## src/rtl/fpga_operand_entry.sv

```systemverilog
// Board-input front end for the ALU demo: synchronises KEY/SW, debounces KEY[3:0] and SW[17],
// and captures operand B on each debounced rising edge of SW[17].
module fpga_operand_entry #(
  parameter int unsigned DEBOUNCE_CYCLES = 500000,
  parameter int unsigned CNT_W           = $clog2(DEBOUNCE_CYCLES) + 1
) (
  input  logic        CLK,
  input  logic        nRST,
  input  logic [3:0]  KEY,
  input  logic [17:0] SW,
  output logic [31:0] opA,
  output logic [31:0] opB,
  output logic [3:0]  aluop,
  output logic        b_load,
  output logic        b_valid
);

  localparam int NumDeb = 5;
  // Debouncer lanes: [3:0] = KEY, [4] = SW[17]. Keys idle high, the strobe idles low.
  localparam logic [NumDeb-1:0] DebRst = 5'b0_1111;
  localparam logic [CNT_W-1:0]  CntMax = CNT_W'(DEBOUNCE_CYCLES - 1);

  typedef enum logic {StStable, StCount} deb_st_e;

  logic [3:0]        key_s1_q, key_s2_q;
  logic [17:0]       sw_s1_q, sw_s2_q;
  logic [NumDeb-1:0] deb_s, deb_q, deb_d;
  deb_st_e           st_q  [NumDeb];
  deb_st_e           st_d  [NumDeb];
  logic [CNT_W-1:0]  cnt_q [NumDeb];
  logic [CNT_W-1:0]  cnt_d [NumDeb];
  logic              sw17_rise;

  assign deb_s     = {sw_s2_q[17], key_s2_q};
  assign opA       = {{16{sw_s2_q[16]}}, sw_s2_q[15:0]};
  assign sw17_rise = deb_d[4] & ~deb_q[4];

  always_comb begin
    deb_d = deb_q;
    for (int i = 0; i < NumDeb; i++) begin
      st_d[i]  = st_q[i];
      cnt_d[i] = cnt_q[i];
      unique case (st_q[i])
        StStable: begin
          if (deb_s[i] != deb_q[i]) begin
            st_d[i]  = StCount;
            cnt_d[i] = CNT_W'(1);
          end
        end
        StCount: begin
          if (deb_s[i] == deb_q[i]) begin
            st_d[i]  = StStable;
            cnt_d[i] = '0;
          end else if (cnt_q[i] == CntMax) begin
            deb_d[i] = deb_s[i];
            st_d[i]  = StStable;
            cnt_d[i] = '0;
          end else begin
            cnt_d[i] = cnt_q[i] + CNT_W'(1);
          end
        end
      endcase
    end
  end

  always_ff @(posedge CLK or negedge nRST) begin
    if (!nRST) begin
      key_s1_q <= 4'hF;
      key_s2_q <= 4'hF;
      sw_s1_q  <= '0;
      sw_s2_q  <= '0;
      deb_q    <= DebRst;
      for (int i = 0; i < NumDeb; i++) begin
        st_q[i]  <= StStable;
        cnt_q[i] <= '0;
      end
      opB      <= '0;
      aluop    <= '0;
      b_load   <= 1'b0;
      b_valid  <= 1'b0;
    end else begin
      key_s1_q <= KEY;
      key_s2_q <= key_s1_q;
      sw_s1_q  <= SW;
      sw_s2_q  <= sw_s1_q;
      deb_q    <= deb_d;
      for (int i = 0; i < NumDeb; i++) begin
        st_q[i]  <= st_d[i];
        cnt_q[i] <= cnt_d[i];
      end
      aluop    <= ~deb_q[3:0];
      // Capture on the same edge the debounced strobe rises; b_load flags it for one cycle.
      b_load   <= sw17_rise;
      if (sw17_rise) begin
        opB     <= opA;
        b_valid <= 1'b1;
      end
    end
  end

endmodule
```

## config.mk

```make
export PLATFORM = ihp-sg13g2
export DESIGN_NAME = fpga_operand_entry
export DESIGN_NICKNAME = d
export VERILOG_FILES = /design/src/rtl/fpga_operand_entry.sv
export SDC_FILE = /design/constraint.sdc
export NUM_CORES = 1
export LEC_CHECK = 0
export ABC_AREA = 1
export ABC_CLOCK_PERIOD_IN_PS = 2500
export BUFFER_PORTS_ARGS = -buffer_cell sg13g2_buf_2
export CORE_AREA = 24 24 178 181
export CTS_CLUSTER_DIAMETER = 60
export DETAILED_ROUTE_END_ITERATION = 7
export DIE_AREA = 0 0 202 205
export GPL_TIMING_DRIVEN = 0
export PLACE_DENSITY = 0.82
export SYNTH_ARGS = -nofsm -noshare
export SYNTH_HDL_FRONTEND = slang
export SYNTH_SLANG_ARGS = --single-unit
```

## constraint.sdc

```tcl
create_clock -name CLK -period 2.5 [get_ports CLK]
set_input_delay 0.25 -clock CLK [delete_from_list [all_inputs] [get_ports CLK]]
set_output_delay 0.25 -clock CLK [all_outputs]
set_load 0.02 [all_outputs]
```

* After elaboration in Yosys (flattened, before gate mapping)
Index checks and enable logic that the tools add are counted.
** Word-level totals
- Flip-flop bits (word level) :: 177
- Logic and storage cells :: 107
- Input bits :: 24
** Operators by class
- Multiplexer cells :: 43
- Add/subtract/negate cells :: 5
- Bitwise operators :: 12
- Reductions and logical operators :: 4
- Equality and inequality tests :: 20
** Operators with widths (number)
- 20-bit two-way mux :: 15
- 20-bit one-hot mux with 2 select lines :: 5
- 20-bit by 1-bit adder with 20-bit output, second input constant :: 5
- 20-bit by 19-bit == test with 1-bit output, second input constant :: 5
- 1-bit two-way mux :: 18
- 3-bit AND reduction :: 4
- 2-bit inequality test, second input constant :: 5
- 1-bit NOT :: 10
- 1-bit one-hot mux with 2 select lines :: 5
- 1-bit == test :: 5
- 1-bit inequality test :: 5
- 4-bit NOT :: 1
- 1-bit AND :: 1

* Depth between registers and ports, before layout
- Word-level depth :: 5
- Depth in mapped cells :: 14

* Worst setup path after synthesis
Ideal clock, no wire load.
- Path kind :: reg-to-reg
- From :: register cnt_q[80] (netlist name)
- To :: register cnt_q[99] (netlist name)
- Arrival :: 1421 ps
- Slack :: 960 ps
- Clock period less this slack :: 1540 ps
- Cell stages (with the launch flop) :: 15
- Data required time :: 2381 ps
- Cell sequence :: dfrbpq_1 -> nand3_1 -> nor2_2 -> nand2_2 -> nor2_2 -> nand3_1 -> nor2_2 -> nand3_1 -> inv_2 -> nand3_1 -> nor3_2 -> nand2_2 -> nor2_1 -> nor2_1 -> nor2_2
** Between the ends
- Word-level cells in the longest chain between the ends :: 4
** RTL lines
- start, declared :: line 30 : logic [CNT_W-1:0] cnt_q [NumDeb];
- start signal, assigned by index :: line 89 : cnt_q[i] <= cnt_d[i];
- 20-bit by 1-bit adder with 20-bit output or 20-bit by 19-bit == test with 1-bit output (tied branches) :: line 59, 54
- 20-bit two-way mux * :: line 54 : end else if (cnt_q[i] == CntMax) begin
- 20-bit two-way mux * :: line 51 : if (deb_s[i] == deb_q[i]) begin
- 20-bit one-hot mux with 2 select lines * :: line 43 : unique case (st_q[i])
Mark *: on every way between the ends. The rest lies on a longest branch, timed or not.
A chain may end at the register's enable or synchronous reset.

* Final worst setup path
- From :: register cnt_q[13] (netlist name)
- To :: register opB[12]
** Between the ends
- Word-level cells in the longest chain between the ends :: 5
** RTL lines
- 20-bit by 19-bit == test with 1-bit output :: line 54
- 1-bit two-way mux :: line 54
- 1-bit two-way mux :: line 51
- 1-bit two-way mux :: line 43
- 1-bit AND :: line 36 : assign sw17_rise = deb_d[4] & ~deb_q[4];
- net sw17_rise :: line 32 : logic sw17_rise;
- end signal, assigned :: line 95 : opB <= opA;
- end, declared :: line 12 : output logic [31:0] opB,
The timed path passes the listed nets, and every way through them passes these cells.

==> metrics <==
die width=202 um; DR WL/cell=24.9 um; Syn-to-layout area delta=21.7%; Int Pwr=5.87 mW; row count=40; critical path startpoint=cnt_q[13]$_DFFE_PN0P_; routed wl Metal4=1000 um; tapcells inserted=0; DP Worst Slack=0.384 ns; critical path peak fanout=8; share of cells above drive strength 1=15.7%; maximum vdd drop=7.08 mV; relative slew slack=85.4%; clock share of power=40.9%; data required time of the worst path=2.75 ns; fmax=470 MHz; post-synthesis sequential area ratio=60.2%; core area=23200 um^2; cells on worst reg2reg path=11; Nets=1084; combinational power share=3.2%; total wire length=26700 um; Hold Path Class=reg2reg; routability cong.=0.584; switching power=1.10 mW; IO Count=94; Cell Count, Final, Fillers Out=1073; largest cells by area after synthesis=dfrbpq_1 60%, inv_1 5.0%, nand2_1 4.6%, o21ai_1 3.8%, nor2_1 3.4%; crit path kind=reg2reg; final total power=6.97 mW; setup slack, reg-to-reg=0.37 ns; drt via density=6.06; FF+latch count, synth=177; top-area cell type share of the netlist area=60.2%; Worst-Margin Slew=0.365 ns; crit start category=register; placed cell area=15600 um^2; Metal3 routed WL=11600 um; DRT Pass-1 Iters=4; largest net degree at the start of global routing=17; Final HPWL DP=18400 um; CTS tree=done; pins over their fanout limit=1; RSZ-0062 raised after global routing=no; cell taking the most area after synthesis=dfrbpq_1; hold slack=0.190 ns; Net Sw Frac=15.7%; Final min period=2.13 ns; Cells after Synth=848; critical path data arrival time=2.38 ns; Slew Limit Fails=0; die area=41400 um^2; reg-to-reg startpoint=cnt_q[13]$_DFFE_PN0P_; Fin Clk Skew=0.00640 ns; GRT Overall Usage=8.72%; worst setup margin=0.372 ns; Setup Fix Bufs, Post-CTS=0; first-pass GRT wire length=42700 um; TritonCTS Buffers=49; Mapped Area=14400 um^2; reg2reg end=opB[12]$_DFFE_PN0P_; final instance area=17500 um^2; LEAKAGE=484 nW; DRC=0; Die Ht=205 um; clock latency on the worst-skew pair=0.37 ns; final hold viol count=0; distinct cell type count after synthesis=30; initial antenna violation count=0; CP Capture Point=opB[12]$_DFFE_PN0P_; number of H-tree levels=5; port bufs=93; CTS Hold Bufs=22; grt total ovfl=0; # setup viols final=0; # placed instances=987; syn_nets=872; root buffer cell=buf_8; Metal2 WL=14100 um; Flop pwr share=55.9%; Tcrit/Tclk final=85.1%; starting DRC count in detailed routing=386; PD cells=397 nW/um^2; # clock sinks=177; WHS Path Cells=0; CTS Buffer Depth=3; critical path endpoint category=register; antenna viol nets, final=0; failing checks=fanout limit; status=complete, but fails checks; Max Cap Violations=0; average size of a mapped cell=17.0 um^2; Post-CTS Resized=0; top sig layer=Metal5; number of global-route vias before repair=6536; starting density of the core=62.1%; top_reg_cell synth=dfrbpq_1; DR vias=6502; Clock Pin Slew Worst Setup and Hold Paths=0.03 ns; synth warn=1; antenna cells=0
[worst min path at each step]
stage | slack (ns) | startpoint | endpoint
finish | 0.19 | sw_s1_q[4]$_DFF_PN0_ | sw_s2_q[4]$_DFF_PN0_
global route | 0.19 | sw_s1_q[16]$_DFF_PN0_ | sw_s2_q[16]$_DFF_PN0_
CTS | 0.19 | sw_s1_q[4]$_DFF_PN0_ | sw_s2_q[4]$_DFF_PN0_
detailed placement | 0.18 | key_s1_q[1]$_DFF_PN1_ | key_s2_q[1]$_DFF_PN1_
global placement | 0.18 | sw_s1_q[7]$_DFF_PN0_ | sw_s2_q[7]$_DFF_PN0_
floorplan | 0.18 | key_s1_q[0]$_DFF_PN1_ | key_s2_q[0]$_DFF_PN1_
[per-layer routing]
metal	GRT usage (%)	vias up
Metal5	0	-
Metal3	13.3	154
Metal1	-	3343
Metal4	0.287	2
Metal2	22.3	3003
[critical path, cell delays in order, from the launching register on]
cell and delay, ns:
dfrbpq_1 0.21, inv_1 0.08, nor4_1 0.14, nand2_1 0.09, nor3_1 0.11, nand4_1 0.14, nor2_1 0.08, buf_1 0.14
buf_1 0.24, buf_1 0.19, buf_1 0.33, mux2_1 0.24
[final cells by class]
cell class | count | area (um^2)
clock buffer | 49 | 1500
timing repair buffer | 161 | 1540
buffer | 59 | 430
inverter | 136 | 748
fill | 953 | 5690
clock inverter | 15 | 81.6
sequential | 177 | 8670
multi-input combinational | 476 | 4570
[cells in the final DEF, fill, tap and decap left out, types with 3 or more instances in the layout]
cell           instances
a22oi_1                5
xnor2_1                3
buf_1                104
nand2_2                5
nor3_1                30
o21ai_1               61
buf_16                16
dfrbpq_1             177
nand2b_1              11
nor3_2                 9
and2_1                 3
a21oi_1               34
mux2_1                21
nor2_1                68
a221oi_1              12
nor2_2                 6
buf_2                 94
nand4_1               25
nand3b_1               6
and3_1                 5
xor2_1                 5
nor4_1                19
nor2b_1                6
nand3_1               45
dlygate4sd3_1         22
nand2_1               92
inv_1                147
inv_2                  4
buf_8                 33
[power groups by stage]
stage / registers (mW) / logic, mW / clock network [mW]
6_report: 3.89 / 0.226 / 2.85
5_1_grt: 3.89 / 0.248 / 2.99
4_1_cts: 3.89 / 0.226 / 2.86
3_5_place_dp: 3.92 / 0.199 / 0
3_3_place_gp: 3.94 / 0.177 / 0
2_1_floorplan: 3.92 / 0.0929 / 0
[sequential cells by signal, indices dropped and copies added (netlist names)]
signal / flops
cnt_q: 100
sw_s1_q: 18
sw_s2_q: 18
opB: 17
deb_q: 5
st_q: 5
aluop: 4
key_s1_q: 4
key_s2_q: 4
b_load: 1
b_valid: 1
[synthesized netlist by cell type (9+ instances only)]
cell type and count:
dfrbpq_1 177, inv_1 132, nand2_1 92, nor2_1 68, o21ai_1 61, buf_1 58, nand3_1 45, a21oi_1 34
nor3_1 30, nand4_1 25, mux2_1 21, nor4_1 19, a221oi_1 12, nand2b_1 11, nor3_2 9
[per-stage QoR]
step | TNS (ns) | utilization (%)
floorplan | 0 | -
global placement | -8.90 | 65.7
detailed placement | 0 | 67.1
CTS | 0 | 75.5
global route | 0 | 75.5
finish | 0 | 75.5
[cells by family (layout without fill, tap and decap cells)]
family / after synthesis / count (layout) / synth area share [%]
AOI/OAI and AO/OA: 114 / 114 / 7.74
xor gates and xnor gates: 8 / 8 / 0.806
buffers and inverters: 195 / 420 / 8.17
DFF: 177 / 177 / 60.2
muxes: 21 / 21 / 2.64
and+or+nand+nor: 333 / 333 / 20.5
No activity file was read; power rests on OpenSTA's default activity.
